==> config.mk <==
export PLATFORM = asap7
export DESIGN_NAME = muldiv_unit
export DESIGN_NICKNAME = d
export VERILOG_FILES = /design/src/rtl/muldiv_pkg.sv /design/src/rtl/muldiv_unit.sv
export SDC_FILE = /design/constraint.sdc
export NUM_CORES = 1
export LEC_CHECK = 0
export ABC_CLOCK_PERIOD_IN_PS = 1115
export BUFFER_PORTS_ARGS = -buffer_cell BUFx3_ASAP7_75t_R
export CAP_MARGIN = 5
export CORE_MARGIN = 2
export CORE_UTILIZATION = 30
export CORNER = TC
export DETAILED_ROUTE_END_ITERATION = 8
export PLACE_DENSITY_LB_ADDON = 0.12
export SETUP_SLACK_MARGIN = 20.0
export SLEW_MARGIN = 5
export SYNTH_ARGS = -nofsm -noshare
export SYNTH_HDL_FRONTEND = slang
export SYNTH_SLANG_ARGS = --single-unit
==> constraint.sdc <==
# times in ps, capacitances in fF
create_clock -name clock -period 1115 [get_ports clock]
set_clock_uncertainty 5 [all_clocks]
set_input_delay 223 -clock clock [delete_from_list [all_inputs] [get_ports clock]]
set_output_delay 223 -clock clock [all_outputs]
set_load 2 [all_outputs]
==> src/rtl/muldiv_pkg.sv <==
// Shared types for the iterative RISC-V M-extension multiply/divide unit.
package muldiv_pkg;

    typedef enum logic [2:0] {
        OP_MUL    = 3'b000,
        OP_MULH   = 3'b001,
        OP_MULHSU = 3'b010,
        OP_MULHU  = 3'b011,
        OP_DIV    = 3'b100,
        OP_DIVU   = 3'b101,
        OP_REM    = 3'b110,
        OP_REMU   = 3'b111
    } muldiv_op_e;

    typedef enum logic [1:0] {
        ST_IDLE = 2'b00,
        ST_MUL  = 2'b01,
        ST_DIV  = 2'b10,
        ST_DONE = 2'b11
    } muldiv_state_e;

endpackage

==> src/rtl/muldiv_unit.sv <==
// Iterative multiply/divide: radix-2 shift-add multiply and restoring divide on
// operand magnitudes, one bit per cycle, with sign fix-up when entering DONE.
module muldiv_unit
    import muldiv_pkg::*;
#(
    parameter int DATA_W = 32,
    parameter int CNT_W  = $clog2(DATA_W) + 1
) (
    input  logic              clock,
    input  logic              reset,
    input  logic              start,
    input  logic [2:0]        funct3,
    input  logic [DATA_W-1:0] operand_a,
    input  logic [DATA_W-1:0] operand_b,
    input  logic              flush,
    output logic              busy,
    output logic              done,
    output logic [DATA_W-1:0] result
);

    localparam int PW = 2 * DATA_W;
    localparam logic [DATA_W-1:0] MIN_NEG = {1'b1, {(DATA_W-1){1'b0}}};

    function automatic logic [DATA_W-1:0] negate_w(input logic [DATA_W-1:0] v);
        return ~v + DATA_W'(1);
    endfunction

    function automatic logic [PW-1:0] negate_p(input logic [PW-1:0] v);
        return ~v + PW'(1);
    endfunction

    function automatic logic [DATA_W-1:0] magnitude(input logic [DATA_W-1:0] v,
                                                    input logic is_signed);
        return (is_signed && v[DATA_W-1]) ? negate_w(v) : v;
    endfunction

    muldiv_state_e     state_r, state_next_s;
    muldiv_op_e        op_s, op_r;
    logic              a_signed_s, b_signed_s, neg_a_s, neg_b_s, res_neg_s, res_neg_r;
    logic              div_zero_s, ovf_s, special_s, last_step_s;
    logic [DATA_W-1:0] mag_a_s, mag_b_s, special_res_s;
    logic [DATA_W-1:0] opnd_r, acc_hi_r, acc_lo_r, result_r;
    logic [CNT_W-1:0]  cnt_r;
    logic [DATA_W:0]   mul_sum_s, div_shift_s, div_trial_s;
    logic [DATA_W-1:0] step_hi_s, step_lo_s, div_raw_s, div_fix_s, final_s;
    logic [PW-1:0]     prod_s, prod_fix_s;
    logic              busy_s, done_s, busy_r, done_r;

    // Decode the incoming request: signedness, magnitudes and short-cut cases.
    always_comb begin
        op_s       = muldiv_op_e'(funct3);
        a_signed_s = 1'b0;
        b_signed_s = 1'b0;
        case (op_s)
            OP_MULH:   begin a_signed_s = 1'b1; b_signed_s = 1'b1; end
            OP_MULHSU: begin a_signed_s = 1'b1; b_signed_s = 1'b0; end
            OP_DIV:    begin a_signed_s = 1'b1; b_signed_s = 1'b1; end
            OP_REM:    begin a_signed_s = 1'b1; b_signed_s = 1'b1; end
            default:   begin a_signed_s = 1'b0; b_signed_s = 1'b0; end
        endcase
        neg_a_s    = a_signed_s & operand_a[DATA_W-1];
        neg_b_s    = b_signed_s & operand_b[DATA_W-1];
        mag_a_s    = magnitude(operand_a, a_signed_s);
        mag_b_s    = magnitude(operand_b, b_signed_s);
        // Remainder follows the dividend; everything else follows the product sign.
        if (op_s == OP_REM) begin
            res_neg_s = neg_a_s;
        end else begin
            res_neg_s = neg_a_s ^ neg_b_s;
        end
        div_zero_s = funct3[2] && (operand_b == {DATA_W{1'b0}});
        ovf_s      = ((op_s == OP_DIV) || (op_s == OP_REM)) &&
                     (operand_a == MIN_NEG) && (operand_b == {DATA_W{1'b1}});
        special_s  = div_zero_s || ovf_s;
        if (div_zero_s) begin
            special_res_s = funct3[1] ? operand_a : {DATA_W{1'b1}};
        end else if (ovf_s) begin
            special_res_s = funct3[1] ? {DATA_W{1'b0}} : operand_a;
        end else begin
            special_res_s = {DATA_W{1'b0}};
        end
    end

    // One iteration of shift-add multiply or restoring divide on the shared accumulators.
    always_comb begin
        mul_sum_s   = {1'b0, acc_hi_r} +
                      (acc_lo_r[0] ? {1'b0, opnd_r} : {(DATA_W+1){1'b0}});
        div_shift_s = {acc_hi_r, acc_lo_r[DATA_W-1]};
        div_trial_s = div_shift_s - {1'b0, opnd_r};
        step_hi_s   = acc_hi_r;
        step_lo_s   = acc_lo_r;
        case (state_r)
            ST_MUL: begin
                step_hi_s = mul_sum_s[DATA_W:1];
                step_lo_s = {mul_sum_s[0], acc_lo_r[DATA_W-1:1]};
            end
            ST_DIV: begin
                if (!div_trial_s[DATA_W]) begin
                    step_hi_s = div_trial_s[DATA_W-1:0];
                    step_lo_s = {acc_lo_r[DATA_W-2:0], 1'b1};
                end else begin
                    step_hi_s = div_shift_s[DATA_W-1:0];
                    step_lo_s = {acc_lo_r[DATA_W-2:0], 1'b0};
                end
            end
            default: begin
                step_hi_s = acc_hi_r;
                step_lo_s = acc_lo_r;
            end
        endcase
        last_step_s = (cnt_r == CNT_W'(DATA_W - 1));
    end

    // Sign-correct and select the final result from the last iteration's values.
    always_comb begin
        prod_s     = {step_hi_s, step_lo_s};
        prod_fix_s = res_neg_r ? negate_p(prod_s) : prod_s;
        if ((op_r == OP_REM) || (op_r == OP_REMU)) begin
            div_raw_s = step_hi_s;
        end else begin
            div_raw_s = step_lo_s;
        end
        div_fix_s = res_neg_r ? negate_w(div_raw_s) : div_raw_s;
        case (op_r)
            OP_MUL:    final_s = prod_fix_s[DATA_W-1:0];
            OP_MULH:   final_s = prod_fix_s[PW-1:DATA_W];
            OP_MULHSU: final_s = prod_fix_s[PW-1:DATA_W];
            OP_MULHU:  final_s = prod_fix_s[PW-1:DATA_W];
            default:   final_s = div_fix_s;
        endcase
    end

    // FSM state register.
    always_ff @(posedge clock or posedge reset) begin
        if (reset) begin
            state_r <= ST_IDLE;
        end else begin
            state_r <= state_next_s;
        end
    end

    // FSM next state: flush dominates, start only honoured when not computing.
    always_comb begin
        state_next_s = state_r;
        case (state_r)
            ST_IDLE, ST_DONE: begin
                if (flush) begin
                    state_next_s = ST_IDLE;
                end else if (start) begin
                    if (special_s) begin
                        state_next_s = ST_DONE;
                    end else begin
                        state_next_s = funct3[2] ? ST_DIV : ST_MUL;
                    end
                end else begin
                    state_next_s = ST_IDLE;
                end
            end
            ST_MUL, ST_DIV: begin
                if (flush) begin
                    state_next_s = ST_IDLE;
                end else if (last_step_s) begin
                    state_next_s = ST_DONE;
                end else begin
                    state_next_s = state_r;
                end
            end
            default: state_next_s = ST_IDLE;
        endcase
    end

    // FSM outputs decoded from the next state so they can be registered.
    always_comb begin
        busy_s = 1'b0;
        done_s = 1'b0;
        case (state_next_s)
            ST_MUL:  busy_s = 1'b1;
            ST_DIV:  busy_s = 1'b1;
            ST_DONE: done_s = 1'b1;
            default: begin
                busy_s = 1'b0;
                done_s = 1'b0;
            end
        endcase
    end

    // Registered status outputs.
    always_ff @(posedge clock or posedge reset) begin
        if (reset) begin
            busy_r <= 1'b0;
            done_r <= 1'b0;
        end else begin
            busy_r <= busy_s;
            done_r <= done_s;
        end
    end

    // Datapath: latch request, iterate, and capture the result on entering DONE.
    always_ff @(posedge clock or posedge reset) begin
        if (reset) begin
            op_r      <= OP_MUL;
            res_neg_r <= 1'b0;
            opnd_r    <= {DATA_W{1'b0}};
            acc_hi_r  <= {DATA_W{1'b0}};
            acc_lo_r  <= {DATA_W{1'b0}};
            cnt_r     <= {CNT_W{1'b0}};
            result_r  <= {DATA_W{1'b0}};
        end else if (!flush) begin
            case (state_r)
                ST_IDLE, ST_DONE: begin
                    if (start) begin
                        op_r      <= op_s;
                        res_neg_r <= res_neg_s;
                        opnd_r    <= funct3[2] ? mag_b_s : mag_a_s;
                        acc_hi_r  <= {DATA_W{1'b0}};
                        acc_lo_r  <= funct3[2] ? mag_a_s : mag_b_s;
                        cnt_r     <= {CNT_W{1'b0}};
                        if (special_s) begin
                            result_r <= special_res_s;
                        end
                    end
                end
                ST_MUL, ST_DIV: begin
                    acc_hi_r <= step_hi_s;
                    acc_lo_r <= step_lo_s;
                    cnt_r    <= cnt_r + CNT_W'(1);
                    if (last_step_s) begin
                        result_r <= final_s;
                    end
                end
                default: cnt_r <= {CNT_W{1'b0}};
            endcase
        end
    end

    assign busy   = busy_r;
    assign done   = done_r;
    assign result = result_r;

endmodule

Yosys cells after proc, flatten, opt, wreduce, memory -nomap -nowiden

Cells that the tools add are included.
Widths: inputs -> output; s select.

Bitwise gates (word level): 8
Equal/unequal tests: 21
$add $sub $neg: 7
Multiplexer cells: 39
Reduce and logical (&&, ||, !) cells: 20

Operator list:

| kind                  | number |
|---|---|
| $mux 32               | 17 |
| $pmux 32 s2           | 6 |
| $add 32x1->32 const B | 3 |
| $not 32->32           | 3 |
| $add 64x1->64 const B | 1 |
| $eq 32x32->1 const B  | 2 |
| $mux 64               | 1 |
| $not 64->64           | 1 |
| $add 32x32->33        | 1 |
| $sub 33x32->33        | 1 |
| $logic_not 32->1      | 1 |
| $eq 3x3->1 const B    | 4 |
| $mux 2                | 6 |
| $pmux 6 s2            | 1 |
| $eq 3x2->1 const B    | 3 |
| $eq 2x2->1 const B    | 4 |
| $add 6x1->6 const B   | 1 |
| $eq 3x1->1 const B    | 2 |
| $eq 6x5->1 const B    | 1 |
| $mux 1                | 6 |
| $mux 6                | 1 |
| $ne 2x2->1 const B    | 3 |
| $reduce_or 2->1       | 3 |
| $reduce_or 3->1       | 2 |
| other kinds (13)      | 21 |

Input port bits: 71
Bits in registers: 142
Output and inout bits: 34

Logic depth before layout (Yosys ltp)

Gate-level depths: netlist of run 1.

Depth in word-level cells: 12
Depth in mapped cells: 24

Least setup slack after synthesis of run 1

OpenSTA, ideal clock, no wires.

Path kind: input -> register
Start: input port operand_b[4]
End: register acc_lo_r[1]
Buffers on the path: 2
Stages on the path: 15
Arrival: 837.8 ps
Setup slack: 251.3 ps
Path through: OR5x1 -> OR5x1 -> OR4x1 -> OR5x1 -> OR4x1 -> OR3x1 -> OR2x2 -> OR4x1 -> OR3x1 -> AND3x1 -> OAI21x1 -> OR2x2 -> BUFx2 -> BUFx2 -> OA222x2

RTL lines:

| element                | RTL line           | RTL |
|---|---|---|
| start: declaration     | muldiv_unit.sv:14  | `input logic [DATA_W-1:0] operand_b,` |
| end signal: assignment | muldiv_unit.sv:205 | `acc_lo_r <= {DATA_W{1'b0}};` |
| end signal: assignment | muldiv_unit.sv:216 | `acc_lo_r <= funct3[2] ? mag_a_s : mag_b_s;` |
| end signal: assignment | muldiv_unit.sv:225 | `acc_lo_r <= step_lo_s;` |
| end: declaration       | muldiv_unit.sv:42  | `logic [DATA_W-1:0] opnd_r, acc_hi_r, acc_lo_r, result_r;` |

==> results.ini, run 1 <==
[floorplan]
die_area_sq_mm = 0.00139
boundaryPins = 105
fp.coreArea_sq_mm = 0.00110
rows = 122
die_w_um = 37.3
die_h_um = 37.3
initial_core_util_pct = 30.4

[logic_synthesis]
synthCells = 2821
synth-seq-area-share_pct = 16.1
synth_seq_cells = 142
avgSynthCellArea_sq_um = 0.118
synthesis.area_sq_um = 333
yosysUniqueCellTypes = 43
synthArstFlopShare_pct = 100
synth_flop_cell = DFFASRHQNx1
ys_warn_count = 1

[sta]
finalCritPeriodShare_pct = 82.3
tns_ps = 0
finalHoldViolCount = 0
finalHoldWorstSlack_ps = 52.4
setup_violations = 0
fin_crit_ps = 917
worst_pin_slew_ps = 250
drv_slew = 0
rsz0062_at_grt = false
fmax_ghz = 1.09
max_slew_margin_pct = 21.7

[route]
drc = 0
wl_um = 12700
avgRoutedWirePerCell_um = 3.97
ant_nets = 0
dr.pass1.iters = 4
vias_per_cell = 9.24
initialDrtViolationCount = 819
vias = 29600

[finish]
multi_input_area_sq_um = 254
fillers = 5325
final_cells = 3201
final_common_cell = OA21x2
area_delta_synth_final_pct = 5.72
final_cell_mix = OA21x2 (246), AO21x1 (226), XNOR2x2 (216), INVx1 (184), NAND2x1 (184)
nets = 2955
fin_util_pct = 32.2
drive_gt1_share_pct = 41.0
diodes = 0
ff_latch_area_sq_um = 53.8

[critical_path]
reg2reg_slack_ps = 200
crit_arrival_ps = 977
cp-start-kind = input port
worstSetupPathType = input port to flop
reg2reg_from = opnd_r[0]
ff2ff_path_depth = 20
reg2reg_to = result[16]
crit_required_ps = 1174
worstPathMaxFanout = 33
end_kind = flop

[flow_run]
drv_cap = 0

[worst_hold_path]
min_to = result[21]
min_path_type = flop to flop
min_path_cells = 1
min-delay-start = result[21]

[place]
port_buffers = 104
dp.cells = 3169
hpwl_um = 9990
place_congestion = 0.619

[power_and_ir_drop]
vdd.ir_drop.worst_mv = 1.77
p_total_mw = 2.28
p_per_area_mw_per_mm2 = 6480
leakage_nw = 267

[cts]
clk_latency_ps = 95
clk_pin_slew_ps = 15
clock-sinks = 142
postCtsSetupBuffers = 0
postCtsHoldBufs = 0
cts-resized-gates = 0
clockRootBuffer = BUFx8
htreeDepth = 4
numCtsBuffers = 17
cts_tree = done
cts.path.max_buffers = 2

[outcome]
status = complete, no violations

[global_routing]
grt-ovfl-total = 0
grt_pass1_vias = 24500
grt_max_degree = 74
grt_use_total_pct = 10.5
grt_pass1_wl_um = 17500

[registers in the layout, summed over array words and instances (netlist names)]
| register | cells |
|---|---|
| acc_lo_r | 32 |
| op_r | 3 |
| result | 32 |
| state_r | 2 |
| busy | 1 |
| opnd_r | 32 |
| res_neg_r | 1 |
| done | 1 |
| acc_hi_r | 32 |
| cnt_r | 6 |
[power breakdown]
group,internal [mW],switching (mW),leakage [nW]
clock network,0.113,0.0948,11.0
registers,0.224,0.135,24.5
logic,0.820,0.898,231
[worst max-delay path, cell delays in order]
cell and delay, ps:
BUFx3 17, OR5x1 57, OR5x1 72, OR4x1 56
OR5x1 65, OR4x1 46, OR3x1 34, OR2x2 29
OR4x1 50, OR3x1 39, AND3x1 23, OAI21x1 48
OR2x2 97, BUFx3 58, OA211x2 34, AOI21x1 9
[area by class of cell]
class                      instances  area share (%)
inverter                         189            2.37
clock buffer                      17            1.51
clock inverter                    15           0.993
timing repair buffer             139            3.53
sequential                       142            15.3
multi-input combinational       2251            72.0
tap                              306            2.53
tie                              142            1.76
[how the worst max path moves through the flow]
stage | start | to | depth (start not counted)
final | operand_b[3] | acc_hi_r[2] | 16
after global routing | opnd_r[0] | result[16] | 20
after CTS | opnd_r[0] | result[18] | 20
after detailed placement | operand_b[3] | acc_hi_r[0] | 16
after global placement | operand_b[3] | acc_hi_r[0] | 16
after floorplan | operand_b[4] | acc_lo_r[1] | 15
[per-layer routing]
| layer | GRT usage (%) | share of wire, % | wire, um |
|---|---|---|---|
| M2 | 25.0 | 40 | 5110 |
| M3 | 20.9 | 48 | 6110 |
| M4 | 3.51 | 9.8 | 1250 |
| M5 | 1.74 | 2.0 | 253 |
| M6 | 0 | 0 | 0 |
| M7 | 0 | 0 | 0 |
[cells by family (layout without fill, tap and decap cells)]
family	Yosys count	in the layout	synth area share (%)
adder cells (fa/ha/maj)	17	17	0.713
XOR/XNOR	283	283	13.6
buffers and inverters	427	360	7.70
AND/OR/NAND/NOR	1020	1020	28.6
AO/OA/AOI/OAI	931	931	33.2
flip-flops	142	142	16.1
other	1	142	0.0131
[metrics by stage]
step / cell area [sq um] / setup WS, ps
finish: 352 / 198
global route: 352 / 180
CTS: 352 / 216
detailed placement: 344 / 139
global placement: 344 / 150
floorplan: 339 / 251
[synth_stat cells (49+ instances only)]
master | number | area share, %
AND4x1 | 49 | 1.5
BUFx2 | 236 | 5.2
OR2x2 | 83 | 2.2
OR4x1 | 92 | 2.8
AND2x2 | 156 | 4.1
DFFASRHQNx1 | 142 | 16
XNOR2x2 | 216 | 10
NAND2x1 | 184 | 4.8
NOR2x1 | 86 | 2.3
OR3x1 | 167 | 4.4
OA211x2 | 110 | 3.8
AO21x1 | 226 | 5.9
AOI21x1 | 69 | 2.4
XOR2x2 | 67 | 3.2
AND3x1 | 106 | 2.8
INVx1 | 188 | 2.5
OA21x2 | 246 | 7.5
Note: power is estimated with default switching activity, not from simulation.
==> run 2: changes to the inputs <==
--- a/config.mk
+++ b/config.mk
@@ -5,7 +5,7 @@
 export SDC_FILE = /design/constraint.sdc
 export NUM_CORES = 1
 export LEC_CHECK = 0
-export ABC_CLOCK_PERIOD_IN_PS = 1115
+export ABC_CLOCK_PERIOD_IN_PS = 890
 export BUFFER_PORTS_ARGS = -buffer_cell BUFx3_ASAP7_75t_R
 export CAP_MARGIN = 5
 export CORE_MARGIN = 2
==> constraint.sdc (replaced) <==
# times in ps, capacitances in fF
create_clock -name clock -period 890 [get_ports clock]
set_clock_uncertainty 5 [all_clocks]
set_input_delay 178 -clock clock [delete_from_list [all_inputs] [get_ports clock]]
set_output_delay 178 -clock clock [all_outputs]
set_load 2 [all_outputs]
==> run 2 against run 1 <==
  * Total power is 27% higher
  * Hold slack better by 1.1 ps
  * Flip-flop and latch count stayed put
  * Routed wire length is 0.78% higher
  * Sequential share of layout area is 0.27 points lower
  * Final area is 1.8% higher
  * Combinational power is 32% higher
  * Count of clock-buffer cells in the layout is 1 higher
==> results.ini, run 2 (same netlist as run 1, synthesis figures left out) <==
[critical_path]
worstSetupPathType = flop to flop
crit_required_ps = 955
ff2ff_path_depth = 18
crit_chain = NAND2x1 -> FAx1 -> INVx1 -> MAJx2 -> AOI211x1 -> OR2x2 -> OAI21x1 -> OA21x2 -> OR3x1 -> AO31x2 -> AND3x1 -> AOI21x1 -> OR3x1 -> OR4x1 -> OA31x2 -> XNOR2x2 -> AO221x1 -> OA211x2
reg2reg_to = result[30]
worstPathMaxFanout = 21
reg2reg_from = acc_lo_r[31]
timing.critical_path.mode_cell = OR3x1
crit_arrival_ps = 909
max_stage_delay_ps = 81
cp-start-kind = flop
path_buf_inv = 1
reg2reg_slack_ps = 46
crit_slowest_cell = DFFASRHQNx1
path_delay_family = simple AND/OR/NAND/NOR gates
end_kind = flop

[floorplan]
die_area_sq_mm = 0.00139
initial_core_util_pct = 30.4
fp.coreArea_sq_mm = 0.00110
boundaryPins = 105
die_w_um = 37.3
rows = 122
die_h_um = 37.3

[route]
dr.pass1.iters = 6
drt-m2-wl_um = 5290
routed-wl-m4_um = 1090
ant_nets = 0
vias_per_cell = 9.09
avgRoutedWirePerCell_um = 3.93
wl_um = 12800
wl_m3_um = 6170
vias = 29600
initialDrtViolationCount = 796
drc = 0

[sta]
tns_ps = 0
rsz0062_at_grt = false
finalHoldViolCount = 0
setup_violations = 0
drv_slew = 0
fin_crit_ps = 844
max_slew_margin_pct = 26.8
worst_pin_slew_ps = 234
timing.final.ws_setup_ps = 45.7
fmax_ghz = 1.18
finalCritPeriodShare_pct = 94.9

[cts]
clockRootBuffer = BUFx8
postCtsHoldBufs = 0
cts_tree = done
numCtsBuffers = 17
cts-resized-gates = 0
clock-sinks = 142
htreeDepth = 4
clk_latency_ps = 94
cts.path.max_buffers = 2
clk_pin_slew_ps = 15
postCtsSetupBuffers = 0

[finish]
final_common_cell = OA21x2
final_cell_mix = OA21x2 (246), AO21x1 (226), XNOR2x2 (216), BUFx3 (188)
area_delta_synth_final_pct = 7.65
fillers = 5369
nets = 3016
drive_gt1_share_pct = 42.2
diodes = 0

[outcome]
status = complete, no violations

[global_routing]
grt-ovfl-total = 0
grt_max_degree = 101
grt_use_total_pct = 10.6
grt_pass1_vias = 24900
grt_pass1_wl_um = 17600

[power_and_ir_drop]
leakage_nw = 275
p_per_area_mw_per_mm2 = 8110
p_total_mw = 2.91
vdd.ir_drop.worst_mv = 2.05

[worst_hold_path]
min-delay-start = result[21]
min_path_type = flop to flop
min_path_cells = 1
min_to = result[21]

[flow_run]
drv_cap = 0

[place]
pre_cts_ws_ps = 23.6
hpwl_um = 10200
port_buffers = 104
place_congestion = 0.620

[run 2: final cells by class]
cell class	instances	area, sq um	area share [%]
Clock buffer	18	5.51	1.54
Clock inverter	14	3.57	0.996
Inverter	189	8.37	2.33
Multi-Input combinational cell	2251	254	70.7
Sequential cell	142	53.8	15.0
Tap cell	306	8.92	2.49
Tie cell	142	6.21	1.73
Timing Repair Buffer	200	18.6	5.18
[run 2: power breakdown]
| part | internal, mW | switching, mW |
|---|---|---|
| combinational | 1.07 | 1.20 |
| clock | 0.144 | 0.117 |
| sequential | 0.280 | 0.102 |
| total | 1.49 | 1.42 |
[run 2: how the worst max path moves through the flow]
stage	end	cells after the start	slack, ps	start
after detailed placement	acc_lo_r[3]	17	24	operand_b[3]
after global routing	result[30]	18	27	acc_lo_r[31]
after CTS	result[30]	18	56	acc_lo_r[31]
after global placement	acc_lo_r[3]	17	28	operand_b[3]
after floorplan	result[30]	23	36	acc_lo_r[0]
final	result[30]	18	46	acc_lo_r[31]
[run 2: worst reg2reg max path: stages (launching register included)]
cell         delay [ps]
DFFASRHQNx1          81
NAND2x1              32
FAx1                 31
INVx1                19
MAJx2                30
AOI211x1             35
OR2x2                42
OAI21x1              40
OA21x2               67
OR3x1                75
AO31x2               37
AND3x1               44
AOI21x1              36
OR3x1                69
OR4x1                69
OA31x2               32
XNOR2x2              31
AO221x1              26
OA211x2              27
[run 2: per-stage QoR]
stage	cell area (sq um)	util [%]	instances	hold WS [ps]
after floorplan	339	-	2962	50.0
after global placement	349	31.9	3229	52.7
after detailed placement	349	31.9	3229	53.9
after CTS	358	32.7	3261	53.5
after global routing	359	32.7	3262	54.8
final	359	32.7	3262	53.5
[run 2: metal layers]
| layer | track usage [%] | vias to the layer above |
|---|---|---|
| M7 | 0 | - |
| M6 | 0 | 0 |
| M5 | 1.75 | 2 |
| M4 | 2.74 | 166 |
| M3 | 21.2 | 1869 |
| M2 | 25.8 | 17200 |
| M1 | - | 10400 |
==> run 3: changes to the inputs <==
==> constraint.sdc (replaced) <==
# times in ps, capacitances in fF
create_clock -name clock -period 890 [get_ports clock]
set_clock_uncertainty 5 [all_clocks]
set_input_delay 222.5 -clock clock [delete_from_list [all_inputs] [get_ports clock]]
set_output_delay 222.5 -clock clock [all_outputs]
set_load 2 [all_outputs]
==> run 3 against run 2 <==
  * Via count is 1.7% higher
  * Flip-flop and latch count unchanged
  * Critical path depth is 1 higher
  * Routed wire length grew 1.2%
  * Final area about the same
  * Count of clock-buffer cells in the layout unchanged
  * Clock power is essentially flat
  * Hold slack got worse by 0.35 ps
  * Sequential power barely moved
  * Final cell count grew 0.31%
  * Total power up 0.40%
  * Critical path type unchanged
  * Largest cell class unchanged
  * Largest power group unchanged
==> results.ini, run 3 (same netlist as run 1, synthesis figures left out) <==
[outcome]
status = complete, no violations

[sta]
max_slew_margin_pct = 19.4
fin_crit_ps = 845
worst_pin_slew_ps = 258
fmax_ghz = 1.18
finalCritPeriodShare_pct = 95.0
finalHoldViolCount = 0
drv_slew = 0
tns_ps = 0
setup_violations = 0
rsz0062_at_grt = false

[floorplan]
initial_core_util_pct = 30.4
boundaryPins = 105
die_area_sq_mm = 0.00139
die_w_um = 37.3
rows = 122
die_h_um = 37.3
fp.coreArea_sq_mm = 0.00110

[critical_path]
cp-start-kind = flop
worstSetupPathType = flop to flop
worstPathMaxFanout = 19
crit_arrival_ps = 905
crit_required_ps = 950
end_kind = flop

[finish]
final_cells = 3272
final_cell_mix = OA21x2 (246), AO21x1 (226), XNOR2x2 (216), BUFx3 (199)
diodes = 0
area_delta_synth_final_pct = 7.55
final_common_cell = OA21x2
drive_gt1_share_pct = 42.4
final_area_sq_um = 358
nets = 3026

[cts]
clockRootBuffer = BUFx8
numCtsBuffers = 17
clk_latency_ps = 88
postCtsSetupBuffers = 0
cts_tree = done
cts-resized-gates = 0
clock-sinks = 142
postCtsHoldBufs = 0
htreeDepth = 4
clk_pin_slew_ps = 15
cts.path.max_buffers = 2

[global_routing]
grt-ovfl-total = 0
grt_pass1_wl_um = 17700
grt_use_total_pct = 10.7
grt_pass1_vias = 25000
grt_max_degree = 74

[power_and_ir_drop]
p_per_area_mw_per_mm2 = 8150
vdd.ir_drop.worst_mv = 2.15
p_total_mw = 2.92
leakage_nw = 276

[route]
vias = 30100
vias_per_cell = 9.21
dr.pass1.iters = 4
avgRoutedWirePerCell_um = 3.97
ant_nets = 0
drc = 0
initialDrtViolationCount = 817
wl_um = 13000

[place]
place_congestion = 0.638
dp.cells = 3240
port_buffers = 104
place_area_sq_um = 350
hpwl_um = 10300

[worst_hold_path]
min_path_type = flop to flop

[flow_run]
drv_cap = 0

run 3: cell count changes in the layout (fill, tap and decap cells not counted), moves of 2 or more:
cell and delta:
BUFx3 +11, BUFx10 -3, BUFx6f +2, CKINVDCx6p67 -2
INVx8 +2
run 3: worst paths after layout:
kind	startpoint	to	slack, ps	cells after the start
min in group asynchronous	reset	acc_lo_r[20]	146	2
max in group asynchronous	reset	result[31]	566	3
worst max register to register	acc_lo_r[31]	result[10]	45	19
worst min register to register	result[29]	result[29]	53	1
worst max-delay path	acc_lo_r[31]	result[10]	45	19
worst min-delay path	result[29]	result[29]	53	1
run 3: report_power, final:
part	switching, mW	internal [mW]
combinational	1.22	1.07
sequential	0.0994	0.280
clock	0.117	0.141
run 3: layout make-up:
type                       count  area [sq um]
clock buffer                  18          5.38
clock inverter                14          2.97
fill                        5457           737
inverter                     189          8.37
multi-input combinational   2251           254
sequential                   142          53.8
tap                          306          8.92
tie                          142          6.21
timing repair buffer         210          19.0
run 3: routing by layer:
layer,part of all wire [%],up-vias,track usage (%),wire (um)
M2,41,17600,26.0,5370
M6,0,0,0,0
M1,-,10400,-,-
M7,0,-,0,0
M4,8.5,185,2.68,1100
M3,47,1951,20.9,6140
M5,2.8,0,2.31,364
run 3: critical path, stage by stage (launching register included):
cell	delay, ps
DFFASRHQNx1	82
NAND2x1	31
FAx1	31
INVx1	19
MAJx2	29
AOI211x1	36
OR2x2	42
OAI21x1	40
OA21x2	61
OR3x1	71
AO31x2	36
AND3x1	44
AOI21x1	34
OR3x1	57
BUFx3	34
OR3x1	36
OA21x2	28
XOR2x2	36
AO221x1	25
OA211x2	27
run 3: metrics by stage:
| step | hold slack [ps] | util (%) | setup slack, ps |
|---|---|---|---|
| 2_1_floorplan | 50.0 | - | 26.8 |
| 3_5_place_dp | 53.2 | 32.0 | 4.62 |
| 4_1_cts | 52.8 | 32.7 | 55.9 |
| 3_3_place_gp | 52.5 | 32.0 | 11.5 |
| 6_report | 53.2 | 32.7 | 44.7 |
| 5_1_grt | 54.9 | 32.7 | 26.0 |
